`config.mk`:
```
export PLATFORM = asap7
export DESIGN_NAME = prod_rettangoli
export DESIGN_NICKNAME = d
export VERILOG_FILES = /design/src/rtl/prod_rettangoli_pkg.sv /design/src/rtl/prod_rettangoli_coppia.sv /design/src/rtl/prod_rettangoli.sv
export SDC_FILE = /design/constraint.sdc
export NUM_CORES = 1
export LEC_CHECK = 0
export BUFFER_PORTS_ARGS = -buffer_cell BUFx2_ASAP7_75t_R
export CAP_MARGIN = 5
export CELL_PAD_IN_SITES_DETAIL_PLACEMENT = 0
export CELL_PAD_IN_SITES_GLOBAL_PLACEMENT = 1
export CORE_ASPECT_RATIO = 1.4
export CORE_MARGIN = 1
export CORE_UTILIZATION = 25
export CORNER = TC
export DETAILED_ROUTE_END_ITERATION = 16
export GPL_TIMING_DRIVEN = 1
export PLACE_DENSITY_LB_ADDON = 0.2
export SLEW_MARGIN = 20
export SYNTH_ARGS = -nofsm -noshare
export SYNTH_HDL_FRONTEND = slang
export SYNTH_SLANG_ARGS = --single-unit
export TNS_END_PERCENT = 1
```
`constraint.sdc`:
```
# times in ps, capacitances in fF
create_clock -name clock -period 351 [get_ports clock]
set_input_delay 70.2 -clock clock [delete_from_list [all_inputs] [get_ports clock]]
set_output_delay 70.2 -clock clock [all_outputs]
set_load 0.5 [all_outputs]
```
`src/rtl/prod_rettangoli_pkg.sv`:
```
// Shared constants for the rectangle-pair producer: bus widths, FSM state
// encodings and the pair-count clamp.
package prod_rettangoli_pkg;

  localparam int N_W = 5;
  localparam int S_W = 10;
  localparam int D_W = 4;
  localparam int P_W = 6;

  localparam logic [N_W-1:0] N_MAX = 5'd16;

  localparam logic [2:0] S_IDLE = 3'd0;
  localparam logic [2:0] S_WRDY = 3'd1;
  localparam logic [2:0] S_PRES = 3'd2;
  localparam logic [2:0] S_WACK = 3'd3;
  localparam logic [2:0] S_WEND = 3'd4;

  // Requests beyond a full sequence of 16 pairs are saturated.
  function automatic logic [N_W-1:0] clamp_n(input logic [N_W-1:0] n_in);
    logic [N_W-1:0] n_out;
    if (n_in > N_MAX) begin
      n_out = N_MAX;
    end else begin
      n_out = n_in;
    end
    return n_out;
  endfunction

endpackage

```
`src/rtl/prod_rettangoli_coppia.sv`:
```
// Next rectangle pair generator: a rises and b falls by k, both wrapping
// modulo 16.
module rc_prossima_coppia
  import prod_rettangoli_pkg::*;
(
  input  logic [D_W-1:0] a0,
  input  logic [D_W-1:0] b0,
  input  logic [D_W-1:0] k,
  output logic [D_W-1:0] a,
  output logic [D_W-1:0] b
);

  // The 4-bit adder and subtractor wrap naturally.
  always_comb begin
    a = a0 + k;
    b = b0 - k;
  end

endmodule

```
`src/rtl/prod_rettangoli.sv`:
```
// Producer side of the dav_/rfd handshake: sends n rectangle pairs to the
// perimeter unit and accumulates the perimeters it returns.
module prod_rettangoli
  import prod_rettangoli_pkg::*;
(
  input  logic           clock,
  input  logic           reset_,
  input  logic           start,
  input  logic [D_W-1:0] a0,
  input  logic [D_W-1:0] b0,
  input  logic [N_W-1:0] n,
  output logic [D_W-1:0] a,
  output logic [D_W-1:0] b,
  output logic           dav_,
  input  logic           rfd,
  input  logic [P_W-1:0] p,
  output logic [S_W-1:0] sum,
  output logic           done
);

  logic [2:0]     state_r,  state_s;
  logic [D_W-1:0] a0_r,     a0_s;
  logic [D_W-1:0] b0_r,     b0_s;
  logic [N_W-1:0] n_r,      n_s;
  logic [N_W-1:0] count_r,  count_s;
  logic [D_W-1:0] a_r,      a_s;
  logic [D_W-1:0] b_r,      b_s;
  logic [S_W-1:0] sum_r,    sum_s;
  logic           dav_n_r,  dav_n_s;
  logic           done_r,   done_s;

  logic [N_W-1:0] count_inc_s;
  logic [N_W-1:0] n_clamp_s;
  logic [D_W-1:0] next_a_s;
  logic [D_W-1:0] next_b_s;
  logic [S_W-1:0] p_ext_s;

  assign count_inc_s = count_r + 5'd1;
  assign n_clamp_s   = clamp_n(n);
  assign p_ext_s     = {{(S_W-P_W){1'b0}}, p};

  // Pair index count_r+1 is the one loaded when the current handshake ends.
  rc_prossima_coppia u_coppia (
    .a0 (a0_r),
    .b0 (b0_r),
    .k  (count_inc_s[D_W-1:0]),
    .a  (next_a_s),
    .b  (next_b_s)
  );

  // Next-state and next-output decode of the handshake FSM.
  always_comb begin
    state_s = state_r;
    a0_s    = a0_r;
    b0_s    = b0_r;
    n_s     = n_r;
    count_s = count_r;
    a_s     = a_r;
    b_s     = b_r;
    sum_s   = sum_r;
    dav_n_s = dav_n_r;
    done_s  = done_r;

    case (state_r)
      S_IDLE: begin
        if (start) begin
          a0_s    = a0;
          b0_s    = b0;
          n_s     = n_clamp_s;
          count_s = {N_W{1'b0}};
          sum_s   = {S_W{1'b0}};
          if (n_clamp_s == {N_W{1'b0}}) begin
            done_s  = 1'b1;
            state_s = S_IDLE;
          end else begin
            done_s  = 1'b0;
            a_s     = a0;
            b_s     = b0;
            state_s = S_WRDY;
          end
        end else begin
          state_s = S_IDLE;
        end
      end

      S_WRDY: begin
        if (rfd) begin
          state_s = S_PRES;
        end else begin
          state_s = S_WRDY;
        end
      end

      S_PRES: begin
        dav_n_s = 1'b0;
        state_s = S_WACK;
      end

      S_WACK: begin
        if (!rfd) begin
          dav_n_s = 1'b1;
          state_s = S_WEND;
        end else begin
          state_s = S_WACK;
        end
      end

      S_WEND: begin
        if (rfd) begin
          sum_s   = sum_r + p_ext_s;
          count_s = count_inc_s;
          if (count_inc_s == n_r) begin
            done_s  = 1'b1;
            state_s = S_IDLE;
          end else begin
            a_s     = next_a_s;
            b_s     = next_b_s;
            state_s = S_PRES;
          end
        end else begin
          state_s = S_WEND;
        end
      end

      default: begin
        dav_n_s = 1'b1;
        state_s = S_IDLE;
      end
    endcase
  end

  // State and output registers.
  always_ff @(posedge clock or negedge reset_) begin
    if (!reset_) begin
      state_r <= S_IDLE;
      a0_r    <= {D_W{1'b0}};
      b0_r    <= {D_W{1'b0}};
      n_r     <= {N_W{1'b0}};
      count_r <= {N_W{1'b0}};
      a_r     <= {D_W{1'b0}};
      b_r     <= {D_W{1'b0}};
      sum_r   <= {S_W{1'b0}};
      dav_n_r <= 1'b1;
      done_r  <= 1'b0;
    end else begin
      state_r <= state_s;
      a0_r    <= a0_s;
      b0_r    <= b0_s;
      n_r     <= n_s;
      count_r <= count_s;
      a_r     <= a_s;
      b_r     <= b_s;
      sum_r   <= sum_s;
      dav_n_r <= dav_n_s;
      done_r  <= done_s;
    end
  end

  assign a    = a_r;
  assign b    = b_r;
  assign dav_ = dav_n_r;
  assign sum  = sum_r;
  assign done = done_r;

endmodule

```
`asap7_excerpts/config.mk`:
```
# From asap7/config.mk (excerpt)
# The design's config.mk overrides what is set with ?=.
export DONT_USE_CELLS          = *x1p*_ASAP7* *xp*_ASAP7*
export DONT_USE_CELLS          += SDF* ICG*
export PLACE_DENSITY ?= 0.60
export MIN_ROUTING_LAYER       ?= M2
export MIN_CLK_ROUTING_LAYER   ?= M4
export MAX_ROUTING_LAYER       ?= M7
```
`asap7_excerpts/tech.lef`:
```
# From asap7/lef/asap7_tech_1x_201209.lef (excerpt)
LAYER M1
  TYPE ROUTING ;
  DIRECTION VERTICAL ;
  PITCH 0.036 ;
  WIDTH 0.018 ;
END M1
LAYER M2
  TYPE ROUTING ;
  DIRECTION HORIZONTAL ;
  WIDTH 0.018 ;
  PITCH 0.045 0.036 ;
END M2
LAYER M3
  TYPE ROUTING ;
  DIRECTION VERTICAL ;
  PITCH 0.036 ;
  WIDTH 0.018 ;
END M3
LAYER M4
  TYPE ROUTING ;
  DIRECTION HORIZONTAL ;
  PITCH 0.048 ;
  WIDTH 0.024 ;
END M4
LAYER M5
  TYPE ROUTING ;
  DIRECTION VERTICAL ;
  PITCH 0.048 ;
  WIDTH 0.024 ;
END M5
LAYER M6
  TYPE ROUTING ;
  DIRECTION HORIZONTAL ;
  PITCH 0.064 ;
  WIDTH 0.032 ;
END M6
LAYER M7
  TYPE ROUTING ;
  DIRECTION VERTICAL ;
  PITCH 0.064 ;
  WIDTH 0.032 ;
  TYPE ROUTING ;
  DIRECTION VERTICAL ;
END M7
# From asap7/lef/asap7sc7p5t_28_R_1x_220121a.lef (excerpt)
SITE asap7sc7p5t
  CLASS CORE ;
  SIZE 0.054 BY 0.270 ;
END asap7sc7p5t
```
`asap7_excerpts/setRC.tcl`:
```
# From asap7/setRC.tcl (excerpt)
# kohm/um and fF/um, for estimates until the routed wires are extracted.
set_layer_rc -layer M2 -resistance 4.62311E-02 -capacitance 1.84542E-01
set_layer_rc -layer M3 -resistance 3.63251E-02 -capacitance 1.53955E-01
set_layer_rc -layer M4 -resistance 2.03083E-02 -capacitance 1.89434E-01
set_layer_rc -layer M5 -resistance 1.93005E-02 -capacitance 1.71593E-01
set_layer_rc -layer M6 -resistance 1.18619E-02 -capacitance 1.76146E-01
set_layer_rc -layer M7 -resistance 1.25311E-02 -capacitance 1.47030E-01
set_wire_rc -signal -resistance 3.23151E-02 -capacitance 1.73323E-01
set_wire_rc -clock -resistance 5.13971E-02 -capacitance 1.44549E-01
```
`asap7_excerpts/cells.lib`:
```
/* An excerpt, not the whole library; the values are those that the flow read. It holds, for a
   selection of cell families, the type with the most instances after synthesis. It also covers part
   of the worst setup path after synthesis. Delay tables are given for some arcs of that path. Of an
   arc's conditions, only those that set its delay on the path are kept. Further tables are
   examples, with their first few index points only. Units and nominal conditions, the same in each
   file, are given once. Other cells, attributes and tables are omitted. */
/* asap7/lib/NLDM/asap7sc7p5t_AO_RVT_TT_nldm_211120.lib.gz */
library (asap7sc7p5t_AO_RVT_TT_nldm_211120) {
  delay_model : table_lookup;
  capacitive_load_unit (1,ff);
  leakage_power_unit : "1pW";
  time_unit : "1ps";
  voltage_unit : "1V";
  nom_temperature : 25;
  nom_voltage : 0.7;
  operating_conditions (PVT_0P7V_25C) {
    process : 1;
    temperature : 25;
    voltage : 0.7;
  }
  lu_table_template (delay_template_7x7_x1) {
    variable_1 : input_net_transition;
    variable_2 : total_output_net_capacitance;
  }
  power_lut_template (power_template_7x7_x1) {
    variable_1 : input_transition_time;
    variable_2 : total_output_net_capacitance;
  }
  cell (AO21x1_ASAP7_75t_R) {
    area : 0.08748;
    leakage_power () {
      value : 121.333;
    }
    pin (Y) {
      direction : output;
      function : "(A1 * A2) + (B)";
      internal_power () {
        related_pin : "B";
        when : "(!A1 * !A2)";
        rise_power (power_template_7x7_x1) {
          index_1 ("5, 10, 20");
          index_2 ("0.72, 1.44, 2.88");
          values ( \
            "0.101072, 0.105126, 0.108445", \
            "0.096912, 0.100737, 0.104178", \
            "0.092836, 0.0960597, 0.100402" \
          );
        }
      }
    }
    pin (A1) {
      direction : input;
      capacitance : 0.556025;
    }
    pin (A2) {
      direction : input;
      capacitance : 0.57002;
    }
    pin (B) {
      direction : input;
      capacitance : 0.570737;
    }
  }
  cell (AOI22x1_ASAP7_75t_R) {
    area : 0.1458;
    pin (Y) {
      direction : output;
      function : "(!A1 * !B1) + (!A1 * !B2) + (!A2 * !B1) + (!A2 * !B2)";
      timing () {
        related_pin : "B2";
        timing_sense : negative_unate;
        timing_type : combinational;
        when : "(!A1 * A2 * B1)";
        cell_rise (delay_template_7x7_x1) {
          index_1 ("5, 10, 20, 40, 80, 160, 320");
          index_2 ("0.72, 1.44, 2.88, 5.76, 11.52, 23.04, 46.08");
          values ( \
            "12.093, 14.985, 20.6589, 31.8668, 54.1662, 98.6811, 187.648", \
            "13.3971, 16.3207, 22.0386, 33.2867, 55.6096, 100.148, 189.128", \
            "15.877, 18.8783, 24.6317, 35.9448, 58.3262, 102.937, 191.939", \
            "19.5424, 23.0954, 29.6523, 41.1379, 63.525, 108.169, 197.243", \
            "24.7335, 29.2888, 37.1477, 50.695, 74.3134, 118.861, 208.161", \
            "31.8711, 37.8315, 48.0576, 65.0085, 92.8201, 140.552, 229.658", \
            "41.9652, 49.9257, 63.3174, 85.2802, 120.18, 177.503, 273.141" \
          );
        }
      }
    }
    pin (A1) {
      direction : input;
      capacitance : 1.07125;
    }
    pin (A2) {
      direction : input;
      capacitance : 1.20547;
    }
    pin (B1) {
      direction : input;
      capacitance : 0.977455;
    }
    pin (B2) {
      direction : input;
      capacitance : 1.12135;
    }
  }
}
/* asap7/lib/NLDM/asap7sc7p5t_INVBUF_RVT_TT_nldm_220122.lib.gz */
library (asap7sc7p5t_INVBUF_RVT_TT_nldm_211120) {
  lu_table_template (delay_template_7x7_x1) {
    variable_1 : input_net_transition;
    variable_2 : total_output_net_capacitance;
  }
  cell (BUFx2_ASAP7_75t_R) {
    area : 0.0729;
    pin (Y) {
      direction : output;
      function : "A";
      timing () {
        related_pin : "A";
        timing_sense : positive_unate;
        timing_type : combinational;
        cell_rise (delay_template_7x7_x1) {
          index_1 ("5, 10, 20, 40, 80, 160, 320");
          index_2 ("1.44, 2.88, 5.76, 11.52, 23.04, 46.08, 92.16");
          values ( \
            "17.1391, 20.4947, 26.5415, 38.1179, 60.9729, 106.576, 197.685", \
            "18.9382, 22.2233, 28.3809, 39.8884, 62.7182, 108.327, 199.436", \
            "22.2077, 25.515, 31.5351, 43.0399, 65.9169, 111.526, 202.637", \
            "27.6291, 31.04, 37.1229, 48.6769, 71.4952, 117.088, 208.215", \
            "34.9755, 38.488, 44.615, 56.2311, 79.1033, 124.755, 215.846", \
            "44.65, 48.4698, 54.6971, 66.3408, 89.2373, 135.164, 226.117", \
            "56.8816, 61.3067, 67.9985, 79.7046, 102.412, 148.057, 239.265" \
          );
        }
      }
    }
    pin (A) {
      direction : input;
      capacitance : 0.534279;
    }
  }
  cell (INVx1_ASAP7_75t_R) {
    area : 0.04374;
    leakage_power () {
      value : 51.1588;
    }
    pin (Y) {
      direction : output;
      function : "!A";
    }
    pin (A) {
      direction : input;
      capacitance : 0.619928;
    }
  }
}
/* asap7/lib/NLDM/asap7sc7p5t_SEQ_RVT_TT_nldm_220123.lib */
library (asap7sc7p5t_SEQ_RVT_TT_nldm_220123) {
  power_lut_template (passive_power_template_7x1) {
    variable_1 : input_transition_time;
  }
  cell (DFFASRHQNx1_ASAP7_75t_R) {
    area : 0.37908;
    leakage_power () {
      value : 288.555;
    }
    pin (QN) {
      direction : output;
      function : "IQN";
    }
    pin (CLK) {
      direction : input;
      capacitance : 0.462899;
      internal_power () {
        when : "(!D * !RESETN * !SETN * !QN)";
        rise_power (passive_power_template_7x1) {
          index_1 ("5, 10, 20");
          values ( \
            "0.267014, 0.264108, 0.259228" \
          );
        }
      }
    }
    pin (D) {
      direction : input;
      capacitance : 0.561679;
    }
    pin (RESETN) {
      direction : input;
      capacitance : 0.73979;
    }
    pin (SETN) {
      direction : input;
      capacitance : 1.07945;
    }
    ff (IQN,IQNN) {
      clear : "!SETN";
      clocked_on : "CLK";
      next_state : "!D";
      preset : "!RESETN";
    }
  }
}
```
## After elaboration in Yosys (flattened, before gate mapping)

Cells that the tools add are included.

- Reduce and logical (&&, ||, !) cells: 9
- Divide/modulo/power cells: 0
- Multipliers: 0
- Add/subtract/negate cells: 4
- Shift operators: 0
- Multiplexer cells: 31
- Equal/unequal tests: 11
- $lt $le $gt $ge: 1
- Bitwise gates (word level): 1

Operators with widths:

| kind | count |
|---|---|
| $mux 4 | 8 |
| $mux 10 | 2 |
| $pmux 10 s2 | 1 |
| $pmux 4 s2 | 2 |
| $mux 5 | 3 |
| $pmux 3 s5 | 1 |
| $ne 2x2->1 const B | 6 |
| $add 10x6->10 | 1 |
| $pmux 5 s2 | 1 |
| $mux 3 | 3 |
| $eq 3x2->1 const B | 2 |
| $mux 1 | 6 |
| $add 5x1->5 const B | 1 |
| $eq 5x5->1 | 1 |
| $gt 5x5->1 const B | 1 |
| $logic_not 5->1 | 1 |
| $reduce_and 5->1 | 1 |
| $add 4x4->4 | 1 |
| $mux 2 | 2 |
| $reduce_and 2->1 | 2 |
| $reduce_and 4->1 | 1 |
| $sub 4x4->4 | 1 |
| $eq 3x1->1 const B | 1 |
| $eq 3x3->1 const B | 1 |
| other kinds (7) | 7 |

- Register bits: 41
- Memories kept: 0
- Bits in writable memories: 0
- Latch bits: 0
- Output and inout bits: 20
- Logic and storage cells: 67
- Input port bits: 23
- Bits in read-only memories: 0

## Logic depth before layout (Yosys ltp)

- Depth after elaboration: 6
- Depth in mapped cells: 9
- Gate-level depth less buffers: 8

## Cells and area by module

Synthesis repeated with hierarchy kept, for this count alone.

- Cell total of the unflattened synthesis: 327
- Area, all modules: 43.755 um^2

Modules (own cells, without submodules):

| module | seq. area each (um^2) | cells each | instances | area each (um^2) |
|---|---|---|---|---|
| prod_rettangoli | 15.542 | 300 | 1 | 40.416 |
| rc_prossima_coppia | 0.000 | 27 | 1 | 3.339 |

## Worst setup path after synthesis

OpenSTA, ideal clock, no wires.

- Kind: register -> register
- Start point: register count_r[0]
- End point: register b_r[3] (netlist: b[3])
- Period minus slack after synthesis: 352.1 ps
- Cell stages (with the launch flop): 9
- Arrival: 323.6 ps
- Data required time: 322.5 ps
- Path slack: -1.1 ps
- Library setup time: 28.5 ps
- Buffers on the path: 1
- Path through: DFFASRHQNx1 -> BUFx2 -> XNOR2x2 -> FAx1 -> FAx1 -> XOR2x2 -> XNOR2x2 -> OA211x2 -> AOI22x1

- Longest elaborated chain between the ends: 5
- Elaborated cells between the ends (all ways): 8
- Those cells by class: add/sub (2); eq/ne (2); mux (3); reduce/logical (1)

Ends and longest elaborated chain:

| what | RTL line | source |
|---|---|---|
| start, declared | prod_rettangoli.sv:25 | `logic [N_W-1:0] count_r, count_s;` |
| start signal, assigned | prod_rettangoli.sv:139 | `count_r <= {N_W{1'b0}};` |
| start signal, assigned | prod_rettangoli.sv:150 | `count_r <= count_s;` |
| $add 5x1->5 * | prod_rettangoli.sv:38 | `assign count_inc_s = count_r + 5'd1;` |
| $sub 4x4->4 | prod_rettangoli_coppia.sv:16 | `b = b0 - k;` |
| $mux 4 | prod_rettangoli.sv:112 | `if (count_inc_s == n_r) begin` |
| $mux 4 | prod_rettangoli.sv:109 | `if (rfd) begin` |
| $pmux 4 s2 | prod_rettangoli.sv:64 | `case (state_r)` |
| end signal, assigned | prod_rettangoli.sv:141 | `b_r <= {D_W{1'b0}};` |
| end signal, assigned | prod_rettangoli.sv:152 | `b_r <= b_s;` |
| end, declared | prod_rettangoli.sv:27 | `logic [D_W-1:0] b_r, b_s;` |

Every way passes the cells marked *; elsewhere a longest branch is shown, timed or not. The select of a mux whose other input is x is not followed.
A chain may end at the register's enable or synchronous reset.

## Worst setup path after layout

- Start point: register count_r[0]
- End point: register b_r[1] (netlist: b[1])

The elaborated chain is that of the path after synthesis.

## The excerpt's cells in the synthesized netlist

Instances and area:

| cell | count | total area (um^2) |
|---|---|---|
| INVx1 | 45 | 1.968 |
| DFFASRHQNx1 | 41 | 15.542 |
| AO21x1 | 32 | 2.799 |
| BUFx2 | 14 | 1.021 |
| AOI22x1 | 6 | 0.875 |
| other types (30) | 179 | 20.616 |
| total | 317 | 42.821 |

## Cell delays on the worst setup path before layout

OpenSTA, ideal clock, no wires.

- Kind: register -> register
- Clock arrival at the launching flip-flop: 0.0 ps

Arcs:

| cell | timing arc | edge in and out | input transition (ps) | load (fF) | cell delay (ps) |
|---|---|---|---|---|---|
| DFFASRHQNx1 | CLK -> QN | rise -> rise | 0.0 | 1.08 | 52.1 |
| BUFx2 | A -> Y | rise -> rise | 22.7 | 8.21 | 37.2 |
| XNOR2x2 | B -> Y | rise -> fall | 39.6 | 3.99 | 48.0 |
| FAx1 | B -> CON | fall -> rise | 20.6 | 2.00 | 35.6 |
| FAx1 | B -> CON | rise -> fall | 54.7 | 0.96 | 30.9 |
| XOR2x2 | B -> Y | fall -> rise | 34.3 | 0.94 | 40.6 |
| XNOR2x2 | B -> Y | rise -> fall | 11.1 | 0.52 | 33.6 |
| OA211x2 | A2 -> Y | fall -> fall | 8.9 | 1.12 | 31.7 |
| AOI22x1 | B2 -> Y | fall -> rise | 14.5 | 0.56 | 13.9 |

- Arrival: 323.6 ps
- Data required time: 322.5 ps
- Path slack: -1.1 ps

==> flow_summary.json <==
{
  "status": "complete, no violations",
  "ant_nets": 0,
  "cp_top_family": "simple AND/OR/NAND/NOR gates",
  "cpPeakStageDelay_ps": 73,
  "synth_area_sq_um": 42.8,
  "synth_compound_area_share_pct": 26.6,
  "root_buffer": "BUFx4",
  "ir_drop_uv": 4230,
  "cp_max_fo": 8,
  "ys_ff_latch": 41,
  "insertion_delay_ps": 58,
  "first_pass_iters": 3,
  "hold_violations": 0,
  "tightestPinTransition_ps": 185,
  "crit_chain": "BUFx3 > OR3x1 > XNOR2x2 > AND3x1 > AO21x1 > NAND3x1 > OA211x2",
  "syn2layout_area_growth_pct": 19.6,
  "cts_setup_buffers": 0,
  "grt_max_degree": 42,
  "start_kind": "register",
  "ctsHoldBuffers": 0,
  "hold_path_depth": 2,
  "core_area_sq_um": 170,
  "post-place-ws_ps": 7.16,
  "yosys.area_share.adder_pct": 3.00,
  "critPathKind": "reg2reg",
  "yosysTopAreaCell": "DFFASRHQNx1",
  "reg2reg_from": "count_r[0]",
  "drt_iter0_drc": 74,
  "ys.flop_type": "DFFASRHQNx1",
  "h-tree-depth": 2,
  "grt_overflow_total": 0,
  "holdCritPathClass": "in2reg",
  "p_leak_nw": 34.4,
  "vias": 3101,
  "layout.nets": 426,
  "cp_slowest_cell": "DFFASRHQNx1",
  "route.detailed.wl_per_inst_microns": 1.88,
  "wl_m4_microns": 57,
  "powerDensity_nw_per_um2": 15700,
  "slew_headroom_pct": 42.2,
  "synthCells": 317,
  "cts_sinks": 41,
  "cts_resized": 0,
  "synth_area_per_cell_sq_um": 0.135,
  "num_rows": 57,
  "crit_start": "count_r[0]",
  "cts_tree": "built",
  "rsz0062_at_grt": "no",
  "path_buf_inv": 1,
  "ys_warn_count": 1,
  "hold_end": "b0_r[2]",
  "wl_m2_microns": 344,
  "drc": 0,
  "die_h_microns": 17.5,
  "setup-tns-final_ps": 0,
  "grt_util_all_layers_pct": 5.29,
  "period_share_pct": 96.3,
  "port_buffers": 42,
  "end_kind": "register",
  "die_area_sq_um": 228,
  "fillers": 834,
  "setup_violations": 0,
  "reg2reg_to": "b[1]",
  "cts-buffers-inserted": 5,
  "grt_pass1_wl_microns": 1520,
  "diodes": 0,
  "synth_seq_area_share_pct": 36.3,
  "cap_viol_max_count": 0,
  "yosysMostFrequentCell": "INVx1",
  "required_ps": 392,
  "die_x_microns": 13.1,
  "finalMaxSlewViolations": 0,
  "synthArstFlopShare_pct": 100,
  "post-dp-hpwl_microns": 746,
  "clk_pin_slew_ps": 25,
  "synth_xor_area_share_pct": 5.99,
  "synth_comb_area_leader": "compound AO/OA/AOI/OAI gates",
  "drive_gt1_share_pct": 32.4,
  "reg2reg_setup_slack_ps": 13,
  "viasPerCell": 6.06,
  "ys_top_cells_by_count": "INVx1 (45), DFFASRHQNx1 (41), AO21x1 (32), OR3x1 (19), AND3x1 (17)",
  "yosysTopAreaCellShare_pct": 36.3,
  "grt_pass1_vias": 3038,
  "start_util_pct": 25.3,
  "fmax_mhz": 2960,
  "rr_worst_depth": 7,
  "setup_slack_ps": 12.9,
  "io_pins": 43,
  "wl_microns": 964,
  "synthSimpleGateAreaFrac_pct": 20.5,
  "ctsLongestPathBuffers": 2,
  "yosys-top-cells-area": "DFFASRHQNx1 (36%), AO21x1 (6.5%), INVx1 (4.6%)",
  "fin_crit_ps": 338,
  "arrival_ps": 379,
  "yosysUniqueCellTypes": 35,
  "wl_m3_microns": 540,
  "finClkSkew_ps": 4.52,
  "gp_congestion": 0.516,
  "hold_path.startpoint": "b0[2]"
}
==> cells in the final DEF (no fill, tap or decap), types with 2 or more instances in the layout <==
master       count
AND3x1          17
AO22x1           4
AND4x1           4
BUFx3            9
MAJx2            2
OA21x2           7
AND2x2          13
OAI21x1          7
AOI21x1          4
BUFx2           42
AOI22x1          6
OA31x2           3
BUFx4            5
NOR2x1          12
XNOR2x2         11
TIEHIx1         41
OR2x2            7
OR4x1            3
FAx1             5
AO221x1          6
OA211x2         15
NAND3x1          2
AO31x2           5
DFFASRHQNx1     41
XOR2x2           5
AO21x1          32
OR3x1           19
NAND2x1         16
INVx1           45
OAI22x1          2
==> where the power goes <==
group / internal, mW / switching [mW]
sequential: 0.200 / 0.0553
clock: 0.0368 / 0.0465
combinational: 0.236 / 0.229
total: 0.473 / 0.330
==> flip-flops by register name, summed over array words and instances, names as in the netlist <==
| name | flops |
|---|---|
| a | 4 |
| a0_r | 4 |
| state_r | 3 |
| dav_ | 1 |
| b | 4 |
| sum | 10 |
| count_r | 5 |
| b0_r | 4 |
| n_r | 5 |
| done | 1 |
==> per-layer routing <==
metal / track usage (%) / part of all wire, %
M6: 0 / 0
M7: 0 / 0
M3: 12.1 / 56
M5: 1.35 / 2.3
M2: 10.5 / 36
M4: 1.42 / 5.9
==> area by class of cell <==
type | instances | area, sq um | area share [%]
multi-input combinational | 213 | 24.0 | 46.8
sequential | 41 | 15.5 | 30.3
timing repair buffer | 51 | 3.85 | 7.51
tap | 114 | 3.32 | 6.49
inverter | 45 | 1.97 | 3.84
tie | 41 | 1.79 | 3.50
clock buffer | 6 | 0.685 | 1.34
clock inverter | 1 | 0.0875 | 0.171
==> cell families after synthesis <==
logic type,Yosys count
AND/OR/NAND/NOR,96
AO/OA/AOI/OAI,94
buffers and inverters,62
flip-flops,41
XOR/XNOR,16
adder cells (fa/ha/maj),7
other,1
==> worst max-delay path by stage <==
stage | endpoint | slack [ps] | depth (start not counted)
4_1_cts | b[1] | 13 | 7
3_3_place_gp | a[0] | 12 | 7
6_report | b[1] | 13 | 7
2_1_floorplan | b[3] | 6 | 8
3_5_place_dp | a[0] | 7 | 7
5_1_grt | b[1] | 5 | 7
==> metrics by stage <==
| step | power [mW] | hold slack [ps] | instance area, sq um | instances | utilization (%) |
|---|---|---|---|---|---|
| final | 0.803 | 31.3 | 51.2 | 512 | 30.2 |
| after global placement | 0.727 | 57.1 | 50.5 | 505 | 29.8 |
| after detailed placement | 0.728 | 57.5 | 50.5 | 505 | 29.8 |
| after global routing | 0.842 | 28.3 | 51.2 | 512 | 30.2 |
| after CTS | 0.811 | 29.7 | 51.2 | 512 | 30.2 |
| after floorplan | 0.646 | 43.5 | 44.6 | 357 | - |
Note: power is estimated with default switching activity, not from simulation.
